--- src/rtl/pong_pkg.sv ---
// Shared timing and colour constants for the pong raster path.
package pong_pkg;

  localparam int unsigned H_ACTIVE = 640;
  localparam int unsigned H_FRONT  = 16;
  localparam int unsigned H_SYNC   = 96;
  localparam int unsigned H_BACK   = 48;
  localparam int unsigned H_TOTAL  = H_ACTIVE + H_FRONT + H_SYNC + H_BACK;

  localparam int unsigned V_ACTIVE = 480;
  localparam int unsigned V_FRONT  = 10;
  localparam int unsigned V_SYNC   = 2;
  localparam int unsigned V_BACK   = 33;
  localparam int unsigned V_TOTAL  = V_ACTIVE + V_FRONT + V_SYNC + V_BACK;

  localparam logic [11:0] COLOR_BALL = 12'hFFF;
  localparam logic [11:0] COLOR_P1   = 12'hF00;
  localparam logic [11:0] COLOR_P2   = 12'h00F;
  localparam logic [11:0] COLOR_NET  = 12'h888;
  localparam logic [11:0] COLOR_BG   = 12'h000;

  typedef struct packed {
    logic [3:0] r;
    logic [3:0] g;
    logic [3:0] b;
  } rgb_t;

endpackage

--- src/rtl/vga_axis_counter.sv ---
// One raster axis: free-running position counter with sync and visible-area decode.
module vga_axis_counter #(
  parameter int unsigned ACTIVE = 640,
  parameter int unsigned FRONT  = 16,
  parameter int unsigned SYNC   = 96,
  parameter int unsigned BACK   = 48,
  localparam int unsigned Total = ACTIVE + FRONT + SYNC + BACK,
  localparam int unsigned CntW  = $clog2(Total)
) (
  input  logic            clk,
  input  logic            rst_n,
  input  logic            en,
  output logic [CntW-1:0] cnt,
  output logic            wrap,
  output logic            in_sync,
  output logic            in_active
);

  localparam logic [CntW-1:0] Last      = CntW'(Total - 1);
  localparam logic [CntW-1:0] SyncFirst = CntW'(ACTIVE + FRONT);
  localparam logic [CntW-1:0] SyncLast  = CntW'(ACTIVE + FRONT + SYNC - 1);
  localparam logic [CntW-1:0] ActEnd    = CntW'(ACTIVE);

  logic [CntW-1:0] cnt_q, cnt_d;

  // Advance on enable, wrapping to zero after the last position of the axis.
  always_comb begin
    wrap  = (cnt_q == Last);
    cnt_d = cnt_q;
    if (en) begin
      cnt_d = wrap ? '0 : cnt_q + 1'b1;
    end
  end

  // Position register.
  always_ff @(posedge clk) begin
    if (!rst_n) begin
      cnt_q <= '0;
    end else begin
      cnt_q <= cnt_d;
    end
  end

  assign cnt       = cnt_q;
  assign in_sync   = (cnt_q >= SyncFirst) && (cnt_q <= SyncLast);
  assign in_active = (cnt_q < ActEnd);

endmodule

--- src/rtl/vga_scan.sv ---
// Raster source: pixel divider, h/v counters, object colour mux and registered pin stage.
module vga_scan #(
  parameter int unsigned PIX_DIV  = 2,
  parameter int unsigned H_ACTIVE = pong_pkg::H_ACTIVE,
  parameter int unsigned H_FRONT  = pong_pkg::H_FRONT,
  parameter int unsigned H_SYNC   = pong_pkg::H_SYNC,
  parameter int unsigned H_BACK   = pong_pkg::H_BACK,
  parameter int unsigned V_ACTIVE = pong_pkg::V_ACTIVE,
  parameter int unsigned V_FRONT  = pong_pkg::V_FRONT,
  parameter int unsigned V_SYNC   = pong_pkg::V_SYNC,
  parameter int unsigned V_BACK   = pong_pkg::V_BACK,
  localparam int unsigned RowW    = $clog2(V_ACTIVE),
  localparam int unsigned ColW    = $clog2(H_ACTIVE)
) (
  input  logic            clk,
  input  logic            rst_n,
  output logic [RowW-1:0] row,
  output logic [ColW-1:0] col,
  output logic            active,
  input  logic            ball_present,
  input  logic            paddle1_present,
  input  logic            paddle2_present,
  output logic [3:0]      red,
  output logic [3:0]      green,
  output logic [3:0]      blue,
  output logic            hsync,
  output logic            vsync,
  output logic            frame_start
);
  import pong_pkg::*;

  localparam int unsigned HTotal = H_ACTIVE + H_FRONT + H_SYNC + H_BACK;
  localparam int unsigned VTotal = V_ACTIVE + V_FRONT + V_SYNC + V_BACK;
  localparam int unsigned HCntW  = $clog2(HTotal);
  localparam int unsigned VCntW  = $clog2(VTotal);
  localparam int unsigned DivW   = (PIX_DIV > 1) ? $clog2(PIX_DIV) : 1;

  localparam logic [DivW-1:0]  DivLast = DivW'(PIX_DIV - 1);
  localparam logic [HCntW-1:0] HNetL   = HCntW'(H_ACTIVE / 2 - 1);
  localparam logic [HCntW-1:0] HNetR   = HCntW'(H_ACTIVE / 2);
  // Net is drawn on rows whose bit 3 is clear (8-row dashes).
  localparam logic [VCntW-1:0] VDash   = VCntW'(8);

  logic [DivW-1:0]  div_q, div_d;
  logic             pix_en;
  logic [HCntW-1:0] h_cnt;
  logic [VCntW-1:0] v_cnt;
  logic             h_wrap, h_sync, h_act;
  logic             v_wrap, v_sync, v_act;
  logic             net;
  logic [11:0]      colour;
  rgb_t             rgb_q, rgb_d;
  logic             hsync_q, hsync_d;
  logic             vsync_q, vsync_d;

  // Pixel-enable divider: one pix_en every PIX_DIV board clocks.
  always_comb begin
    pix_en = (div_q == DivLast);
    div_d  = pix_en ? '0 : div_q + 1'b1;
  end

  vga_axis_counter #(
    .ACTIVE(H_ACTIVE),
    .FRONT (H_FRONT),
    .SYNC  (H_SYNC),
    .BACK  (H_BACK)
  ) u_h_axis (
    .clk      (clk),
    .rst_n    (rst_n),
    .en       (pix_en),
    .cnt      (h_cnt),
    .wrap     (h_wrap),
    .in_sync  (h_sync),
    .in_active(h_act)
  );

  vga_axis_counter #(
    .ACTIVE(V_ACTIVE),
    .FRONT (V_FRONT),
    .SYNC  (V_SYNC),
    .BACK  (V_BACK)
  ) u_v_axis (
    .clk      (clk),
    .rst_n    (rst_n),
    .en       (pix_en && h_wrap),
    .cnt      (v_cnt),
    .wrap     (v_wrap),
    .in_sync  (v_sync),
    .in_active(v_act)
  );

  assign active      = h_act && v_act;
  assign row         = active ? v_cnt[RowW-1:0] : '0;
  assign col         = active ? h_cnt[ColW-1:0] : '0;
  assign frame_start = pix_en && h_wrap && v_wrap;

  // Colour priority: ball over paddles over net over background.
  always_comb begin
    net = ((h_cnt == HNetL) || (h_cnt == HNetR)) && ((v_cnt & VDash) == '0);
    if (ball_present) begin
      colour = COLOR_BALL;
    end else if (paddle1_present) begin
      colour = COLOR_P1;
    end else if (paddle2_present) begin
      colour = COLOR_P2;
    end else if (net) begin
      colour = COLOR_NET;
    end else begin
      colour = COLOR_BG;
    end
  end

  // Output stage: capture colour and syncs once per pixel, hold in between.
  always_comb begin
    rgb_d   = rgb_q;
    hsync_d = hsync_q;
    vsync_d = vsync_q;
    if (pix_en) begin
      rgb_d   = active ? rgb_t'(colour) : rgb_t'(COLOR_BG);
      hsync_d = ~h_sync;
      vsync_d = ~v_sync;
    end
  end

  // Divider and pin registers; reset drops any sync pulse in progress.
  always_ff @(posedge clk) begin
    if (!rst_n) begin
      div_q   <= '0;
      rgb_q   <= '0;
      hsync_q <= 1'b1;
      vsync_q <= 1'b1;
    end else begin
      div_q   <= div_d;
      rgb_q   <= rgb_d;
      hsync_q <= hsync_d;
      vsync_q <= vsync_d;
    end
  end

  assign red   = rgb_q.r;
  assign green = rgb_q.g;
  assign blue  = rgb_q.b;
  assign hsync = hsync_q;
  assign vsync = vsync_q;

endmodule
--- config.mk ---
export PLATFORM = asap7
export DESIGN_NAME = vga_scan
export DESIGN_NICKNAME = d
export VERILOG_FILES = /design/src/rtl/pong_pkg.sv /design/src/rtl/vga_axis_counter.sv /design/src/rtl/vga_scan.sv
export SDC_FILE = /design/constraint.sdc
export NUM_CORES = 1
export LEC_CHECK = 0
export BUFFER_PORTS_ARGS = -buffer_cell BUFx4_ASAP7_75t_R
export CAP_MARGIN = 20
export CORE_MARGIN = 2
export CORE_UTILIZATION = 55
export CORNER = TC
export DETAILED_ROUTE_END_ITERATION = 10
export GPL_TIMING_DRIVEN = 0
export PLACE_DENSITY = 0.9
export SETUP_SLACK_MARGIN = 15.0
export SKIP_CTS_REPAIR_TIMING = 1
export SLEW_MARGIN = 20
export SYNTH_ARGS = -nofsm -noshare
export SYNTH_HDL_FRONTEND = slang
export SYNTH_SLANG_ARGS = --single-unit
export TNS_END_PERCENT = 5
--- constraint.sdc ---
# times in ps, capacitances in fF
create_clock -name clk -period 320 [get_ports clk]
set_input_delay 0 -clock clk [delete_from_list [all_inputs] [get_ports clk]]
set_output_delay 0 -clock clk [all_outputs]
set_load 10 [all_outputs]
==> impl_metrics.tcl, run 1 <==
set metrics [dict create \
    power_frac_comb_pct 18.9 \
    post_drt_wl_per_cell_microns 1.715 \
    synthToLayoutAreaGrowth_pct 33.12 \
    firstDrtPassIters 4 \
    synth.most_common_cell "DFFHQNx1" \
    timing.fmax_mhz 3140 \
    setup_viol 0 \
    vias 1888 \
    clk_latency_ps 50 \
    cts_inserted_buffers 5 \
    syn_inst 195 \
    synth_ff_type "DFFHQNx1" \
    yosysWarnings 1 \
    power_density_mw_per_mm2 6825 \
    grt_pass1_vias 1707 \
    die-area_sq_um 110.1 \
    pwr-share-seq_pct 52.7 \
    via_per_inst 6.336 \
    start_kind "register" \
    port_buffers 39 \
    pin_count 40 \
    arrival_ps 359 \
    async_flop_share_pct 0 \
    synth_common_cells "DFFHQNx1 (29), INVx1 (23), AND2x2 (17)" \
    crit_type "reg -> reg" \
    grt.overflow.total 0 \
    diodes 0 \
    cp_slowest_cell "DFFHQNx1" \
    cts-root-buf "BUFx2" \
    cpLargestDelayFamily "simple AND/OR/NAND/NOR gates" \
    dp_hpwl_microns 379.9 \
    ant_nets 0 \
    switching_share_pct 28.67 \
    cts_tree "done" \
    initial_core_util_pct 58.13 \
    path_cells "OR4x1, OR4x1, BUFx3, OR5x1, BUFx6f, XOR2x2, AND2x2" \
    highest_layer "M5" \
    final_max_slew_viol_count 0 \
    syn_area_sq_um 23.20 \
    routed-wl-m3_microns 259 \
    leakage_nw 36.19 \
    route.detailed.drc 0 \
    switchingPower_mw 0.06041 \
    cts_num_sinks 29 \
    peakVddDrop_uv 2170 \
    drt_iter0_drc 66 \
    grt_max_degree 11 \
    synth.area.top_cells "DFFHQNx1 (36%), AND2x2 (6.4%), NOR2x1 (5.3%)" \
    finish.net_count 257 \
    gp_congestion 0.5097 \
    hold_path.class "in -> reg" \
    end_kind "register" \
    grt_pass1_wl_microns 771 \
    timing.final.crit_period_ps 318.5 \
    status "completed" \
    tightestPinTransition_ps 59.58 \
    synth_nets 200 \
    rsz0062_at_grt "yes" \
    relSlewSlack_pct 81.38 \
    drive_gt1_share_pct 47.62 \
    skew_ps 4.079 \
    gr-usage-all-layers_pct 5.333 \
    wl_m2_microns 174 \
    synth.distinct_cells 26 \
    fillers 213 \
    clkTransAtPathRegs_ps 27 \
    yosys.area.top_type_share_pct 36.46 \
    fin_util_pct 77.38 \
    max_cap_violations 0 \
    htreeDepth 2 \
    core-area_sq_um 39.91 \
    avgSynthCellArea_sq_um 0.1190 \
    hold_violations 0 \
    synth_area_leader_cell "DFFHQNx1" \
    finalWirelength_microns 511 \
    ys_seq_area_share_pct 36.46 \
    p_int_mw 0.1503 \
    critPathMaxStageDelay_ps 73 \
    cp.required_ps 361 \
    rows 23 \
    critical_path.most_common_cell "OR4x1" \
    synth_seq_cells 29 \
    die_h_microns 10.49 \
    fin_crit_sh_pct 99.53 \
    clk_path_buf_depth 2 \
    path_buf_inv 2 \
    die_w_microns 10.49 \
    wl_m4_microns 59 \
    fin_tns_setup_ps 0 \
    cp_max_fo 8 \
    p_clk_share_pct 28.3 \
]
-- final timing paths --
check                               startpoint  cells past startpoint  slack, ps                            to
hold reg to reg             hsync$_SDFFE_PN1P_                      2         68            hsync$_SDFFE_PN1P_
hold / removal                 paddle1_present                      4          5          blue[3]$_SDFFE_PN0P_
setup / recovery  u_h_axis.cnt[2]$_SDFFE_PN0P_                      7          2  u_v_axis.cnt[5]$_SDFFE_PN0P_
setup reg to reg  u_h_axis.cnt[2]$_SDFFE_PN0P_                      7          2  u_v_axis.cnt[5]$_SDFFE_PN0P_
-- layout by cell type, fill, tap and decap left out, drive strengths merged --
cell	instances
AND2	17
AND3	14
AND4	6
AND5	2
AO21	8
AO22	1
AO32	1
BUF	75
DFFHQN	29
INV	23
NAND2	9
NAND3	1
NOR2	14
OA21	5
OA211	2
OAI21	8
OAI22	1
OR2	9
OR3	10
OR4	8
OR5	3
XNOR2	3
XOR2	3
-- per-layer routing --
metal | track usage [%] | vias to the layer above
M7 | 0 | -
M6 | 0 | 0
M5 | 1.687 | 0
M4 | 2.552 | 33
M3 | 10.77 | 143
M2 | 10.87 | 956
M1 | - | 756
-- logic make-up (layout without fill, tap and decap cells) --
| logic type | after synthesis | count (layout) | share of synthesized area (%) |
|---|---|---|---|
| simple gates | 93 | 93 | 37.08 |
| flops | 29 | 29 | 36.46 |
| buf+inv | 41 | 98 | 10.37 |
| xor+xnor | 6 | 6 | 4.148 |
| compound gates | 26 | 26 | 11.94 |
-- worst min-delay path, stage by stage --
cell and delay [ps]:
BUFx4 20, NOR2x1 10, AND4x1 19, OA21x2 23
-- stage by stage --
step	cells	worst slack [ps]	cell area, sq um	total power, mW	hold slack, ps
6_report	298	1.508	30.88	0.2107	5.369
5_1_grt	298	-4.857	30.88	0.2161	2.174
4_1_cts	287	-17.04	29.07	0.2089	-16.98
3_5_place_dp	280	6.615	28.52	0.1538	40.82
3_3_place_gp	280	7.830	28.52	0.1535	39.66
2_1_floorplan	195	17.84	23.20	0.1436	6.873
-- power groups by stage --
stage               sequential (mW)  clock (mW)  combinational [mW]
detailed placement            0.116           0              0.0374
finish                        0.111      0.0597              0.0399
floorplan                     0.116           0              0.0275
global route                  0.111      0.0636              0.0412
global placement              0.116           0              0.0372
CTS                           0.112      0.0596              0.0375
-- area by class of cell --
cell class | count | area (sq um) | area share, %
multi-input combinational | 125 | 12.39 | 40.13
tap | 46 | 1.341 | 4.344
buffer | 18 | 1.691 | 5.477
sequential | 29 | 8.471 | 27.43
timing repair buffer | 50 | 5.409 | 17.52
inverter | 23 | 1.021 | 3.305
clock buffer | 7 | 0.5540 | 1.794
-- sequential cells by signal, indices dropped and copies added, names as in the netlist --
signal        count
blue              2
div_q             1
green             2
hsync             1
red               2
u_h_axis.cnt     10
u_v_axis.cnt     10
vsync             1
No activity file was read; power rests on OpenSTA's default activity.
==> run 2, diff against run 1 <==
--- a/config.mk
+++ b/config.mk
@@ -5,10 +5,11 @@
 export SDC_FILE = /design/constraint.sdc
 export NUM_CORES = 1
 export LEC_CHECK = 0
+export ABC_AREA = 1
 export BUFFER_PORTS_ARGS = -buffer_cell BUFx4_ASAP7_75t_R
 export CAP_MARGIN = 20
 export CORE_MARGIN = 2
-export CORE_UTILIZATION = 55
+export CORE_UTILIZATION = 56
 export CORNER = TC
 export DETAILED_ROUTE_END_ITERATION = 10
 export GPL_TIMING_DRIVEN = 0
==> impl_metrics.tcl, run 2 <==
set metrics [dict create \
    status "completed" \
    start_kind "register" \
    rsz0062_at_grt "yes" \
    clk_latency_ps 51 \
    worstHoldStart "paddle2_present" \
    leakage_nw 38.29 \
    timing.fmax_mhz 3340 \
    grt_pass1_vias 1897 \
    grt_max_degree 11 \
    busiest_layer "M3" \
    fin_util_pct 75.69 \
    cts_inserted_buffers 5 \
    synth_seq_cells 29 \
    critPathMaxStageDelay_ps 69 \
    htreeDepth 2 \
    synth.most_common_cell "INVx1" \
    max_cap_violations 0 \
    fin_crit_sh_pct 93.58 \
    post_drt_wl_per_cell_microns 1.676 \
    async_flop_share_pct 0 \
    skew_ps 4.962 \
    grt_pass1_wl_microns 885 \
    synth_nets 235 \
    route.detailed.drc 0 \
    clkTransAtPathRegs_ps 30 \
    yosysWarnings 1 \
    cts_tree "done" \
    hold_path.class "in -> reg" \
    final_area_sq_um 35.31 \
    grtUsagem2_pct 10.95 \
    drive_gt1_share_pct 45.95 \
    relSlewSlack_pct 78.19 \
    synth.distinct_cells 35 \
    place_area_sq_um 32.91 \
    crit_type "reg -> out" \
    placed_cells 319 \
    syn_area_sq_um 27.47 \
    hold_end "red[3]$_SDFFE_PN0P_" \
    pin_count 40 \
    finalPower_mw 0.2158 \
    rows 25 \
    path_cells "INVx2, OR3x1, NAND2x2, NOR2x2, BUFx6f, AND2x2, BUFx4" \
    grt.overflow.total 0 \
    gp_congestion 0.5298 \
    timing.final.crit_period_ps 299.4 \
    stdcell_count 346 \
    synth_common_cells "INVx1 (34), DFFHQNx1 (29), AND2x2 (23)" \
    diodes 0 \
    die_h_microns 11.00 \
    cp_max_fo 10 \
    core-area_sq_um 46.66 \
    fin_tns_setup_ps 0 \
    ys_seq_area_share_pct 30.79 \
    timing.rr.start "u_v_axis.cnt[1]$_SDFFE_PN0P_" \
    yosys.area.top_type_share_pct 30.79 \
    end_kind "output pin" \
    drt_iter0_drc 34 \
    cp.required_ps 320 \
    r2r_end "u_v_axis.cnt[6]$_SDFFE_PN0P_" \
    layout_commonest_cell "BUFx4" \
    cts_num_sinks 29 \
    ant_nets 0 \
    setup_viol 0 \
    layout_common_cells "BUFx4 (38), INVx1 (33), DFFHQNx1 (28)" \
    via_per_inst 5.997 \
    arrival_ps 299 \
    cpLargestDelayFamily "simple AND/OR/NAND/NOR gates" \
    whs_ps 8.775 \
    fillers 240 \
    finish.net_count 300 \
    hold_violations 0 \
    place_ws_ps 48.08 \
    firstDrtPassIters 3 \
    cts-root-buf "BUFx2" \
    vias 2075 \
    avgSynthCellArea_sq_um 0.1194 \
    syn_inst 230 \
    rrSetupSlack_ps 55 \
    ff2ff_path_depth 8 \
    power_density_mw_per_mm2 6112 \
    tightestPinTransition_ps 69.79 \
    synth.area.top_cells "DFFHQNx1 (31%), AND2x2 (7.3%), NAND2x1 (6.4%)" \
    clk_path_buf_depth 2 \
    die-area_sq_um 121.1 \
    dp_hpwl_microns 444.5 \
    synthToLayoutAreaGrowth_pct 28.56 \
    gr-usage-all-layers_pct 5.597 \
    path_buf_inv 3 \
    final_max_slew_viol_count 0 \
    die_w_microns 11.00 \
    fin_ws_ps 20.56 \
    initial_core_util_pct 58.88 \
    port_buffers 39 \
    min_path_cells 5 \
    synth_area_leader_cell "DFFHQNx1" \
    synth_ff_type "DFFHQNx1" \
    use_m3_pct 11.28 \
    finalWirelength_microns 580 \
    cp_slowest_cell "DFFHQNx1" \
    use_m4_pct 3.084 \
    peakVddDrop_uv 1474 \
]
run 2: cell count changes in the layout (fill, tap and decap cells not counted), sizes merged, moves of 5 or more:
| cell | previous run | this run |
|---|---|---|
| NAND2 | 9 | 22 |
| AND3 | 14 | 9 |
| NOR3 | 0 | 5 |
| NOR2 | 14 | 22 |
| NAND3 | 1 | 6 |
| OR3 | 10 | 5 |
| INV | 23 | 42 |
| AOI21 | 0 | 10 |
| OR2 | 9 | 0 |
| AND2 | 17 | 26 |
run 2: cell families (layout without fill, tap and decap cells):
| kind of cell | count (synthesis) | after routing | synth area share, % |
|---|---|---|---|
| AO/OA/AOI/OAI | 39 | 39 | 16.03 |
| XOR/XNOR | 3 | 3 | 1.752 |
| buffers and inverters | 53 | 119 | 10.88 |
| flip-flops | 29 | 29 | 30.79 |
| AND/OR/NAND/NOR | 106 | 106 | 40.55 |
run 2: how the worst max path moves through the flow:
stage / start / endpoint / slack (ps) / depth (start not counted)
2_1_floorplan: u_h_axis.cnt[7]$_SDFFE_PN0P_ / col[0] / 76 / 5
3_3_place_gp: u_v_axis.cnt[8]$_SDFFE_PN0P_ / col[9] / 51 / 6
3_5_place_dp: u_v_axis.cnt[8]$_SDFFE_PN0P_ / col[9] / 48 / 6
4_1_cts: u_h_axis.cnt[7]$_SDFFE_PN0P_ / row[8] / -10 / 6
5_1_grt: u_h_axis.cnt[8]$_SDFFE_PN0P_ / row[3] / 9 / 7
6_report: u_h_axis.cnt[8]$_SDFFE_PN0P_ / row[3] / 21 / 7
run 2: area by class of cell:
cell class | instances | area [sq um] | share of cell area, %
plain buffers | 12 | 1.094 | 3.097
clock buffers | 7 | 0.5540 | 1.569
well taps | 50 | 1.458 | 4.129
repair buffers | 58 | 5.584 | 15.81
flip-flops and latches | 29 | 8.471 | 23.99
inverters | 41 | 1.997 | 5.656
clock inverters | 1 | 0.07290 | 0.2064
multi-input cells | 148 | 16.08 | 45.54
run 2: layer usage:
layer | wire length [microns] | up-vias
M1 | - | 863
M2 | 210 | 1070
M3 | 293 | 114
M4 | 53 | 28
M5 | 22 | 0
M6 | 0 | 0
M7 | 0 | -
run 2: where the power goes:
group          total (mW)  internal [mW]  leakage (nW)  switching (mW)
combinational      0.0400         0.0145          31.2          0.0255
clock              0.0646         0.0258         0.622          0.0388
sequential          0.111          0.109          6.44         0.00196
total               0.216          0.150          38.3          0.0662
run 2: worst min-delay path, cell delays in order:
cell     delay (ps)
BUFx4            20
OR4x1            18
NOR3x1           16
NAND2x1          14
AOI21x1          10
==> run 3, diff against run 2 <==
--- a/config.mk
+++ b/config.mk
@@ -14,6 +14,7 @@
 export DETAILED_ROUTE_END_ITERATION = 10
 export GPL_TIMING_DRIVEN = 0
 export PLACE_DENSITY = 0.9
+export RECOVER_POWER = 25
 export SETUP_SLACK_MARGIN = 15.0
 export SKIP_CTS_REPAIR_TIMING = 1
 export SLEW_MARGIN = 20
==> impl_metrics.tcl, run 3 (synthesized netlist as in run 2, its figures left out) <==
set metrics [dict create \
    clk_path_buf_depth 2 \
    power_density_mw_per_mm2 6131 \
    synthToLayoutAreaGrowth_pct 27.17 \
    timing.final.crit_period_ps 299.6 \
    cts_num_sinks 29 \
    clkTransAtPathRegs_ps 30 \
    grt_pass1_vias 1897 \
    gr-usage-all-layers_pct 5.597 \
    max_cap_violations 0 \
    initial_core_util_pct 58.88 \
    drive_gt1_share_pct 45.95 \
    crit_type "reg -> out" \
    post_drt_wl_per_cell_microns 1.679 \
    start_kind "register" \
    die_h_microns 11.00 \
    grt.overflow.total 0 \
    layout_common_cells "INVx1 (33), BUFx2 (33), DFFHQNx1 (28)" \
    leakage_nw 37.28 \
    hold_violations 0 \
    dp_hpwl_microns 444.5 \
    gp_congestion 0.5298 \
    skew_ps 5.105 \
    status "completed" \
    cp.required_ps 320 \
    grt_max_degree 11 \
    htreeDepth 2 \
    finalWirelength_microns 581 \
    port_buffers 39 \
    cts_inserted_buffers 5 \
    fin_util_pct 74.88 \
    whs_ps 8.775 \
    core-area_sq_um 46.66 \
    end_kind "output pin" \
    route.detailed.drc 0 \
    via_per_inst 5.988 \
    pin_count 40 \
    arrival_ps 300 \
    cts-root-buf "BUFx2" \
    peakVddDrop_uv 1480 \
    tightestPinTransition_ps 69.72 \
    rsz0062_at_grt "yes" \
    setup_viol 0 \
    grt_pass1_wl_microns 885 \
    drt_iter0_drc 38 \
    final_max_slew_viol_count 0 \
    ant_nets 0 \
    hold_path.class "in -> reg" \
    vias 2072 \
    fin_crit_sh_pct 93.64 \
    finalPower_mw 0.2142 \
    die-area_sq_um 121.1 \
    fillers 249 \
    finish.net_count 300 \
    cts_tree "done" \
    clk_latency_ps 51 \
    fin_ws_ps 20.37 \
    cp_max_fo 10 \
    relSlewSlack_pct 78.21 \
    timing.fmax_mhz 3337 \
    die_w_microns 11.00 \
    place_ws_ps 48.08 \
    rows 25 \
    diodes 0 \
    firstDrtPassIters 3 \
]
==> run 3: final cells by class <==
cell class	count	area (sq um)	share of cell area (%)
inverters	41	1.997	5.718
multi-input cells	148	16.08	46.03
well taps	50	1.458	4.174
plain buffers	12	1.094	3.130
clock inverters	1	0.07290	0.2087
clock buffers	7	0.5540	1.586
repair buffers	58	5.205	14.90
flip-flops and latches	29	8.471	24.25
==> run 3: routing by layer <==
layer / GRT usage [%] / up-vias / routed length (microns)
M7: 0 / - / 0
M6: 0 / 0 / 0
M5: 1.922 / 0 / 24
M4: 3.084 / 28 / 51
M3: 11.28 / 114 / 292
M2: 10.95 / 1067 / 212
M1: - / 863 / -
==> run 3: worst max-delay path, cell delays in order (launching register included) <==
cell and delay, ps:
DFFHQNx1 69, INVx2 14, OR3x1 39, NAND2x2 22, NOR2x2 20, BUFx6f 25, AND2x2 20, BUFx4 34
==> run 3: report_power, final <==
group / internal, mW / total [mW] / switching [mW]
clock: 0.0258 / 0.0647 / 0.0389
sequential: 0.109 / 0.111 / 0.00196
combinational: 0.0127 / 0.0382 / 0.0255
total: 0.148 / 0.214 / 0.0663
==> run 3: path summary, 6_finish.rpt <==
kind | endpoint | depth (start not counted) | startpoint | slack, ps
worst max register to register | u_v_axis.cnt[6]$_SDFFE_PN0P_ | 8 | u_v_axis.cnt[1]$_SDFFE_PN0P_ | 55
worst max-delay path | row[3] | 7 | u_h_axis.cnt[8]$_SDFFE_PN0P_ | 20
worst min register to register | vsync$_SDFFE_PN1P_ | 1 | vsync$_SDFFE_PN1P_ | 54
worst min-delay path | red[3]$_SDFFE_PN0P_ | 5 | paddle2_present | 9
==> run 3: metrics by stage <==
| stage | TNS (ps) | area, sq um | std cells |
|---|---|---|---|
| CTS | -158.5 | 33.53 | 327 |
| detailed placement | 0 | 32.91 | 319 |
| global route | 0 | 34.93 | 346 |
| global placement | 0 | 32.91 | 319 |
| finish | 0 | 34.93 | 346 |
| floorplan | 0 | 27.47 | 230 |
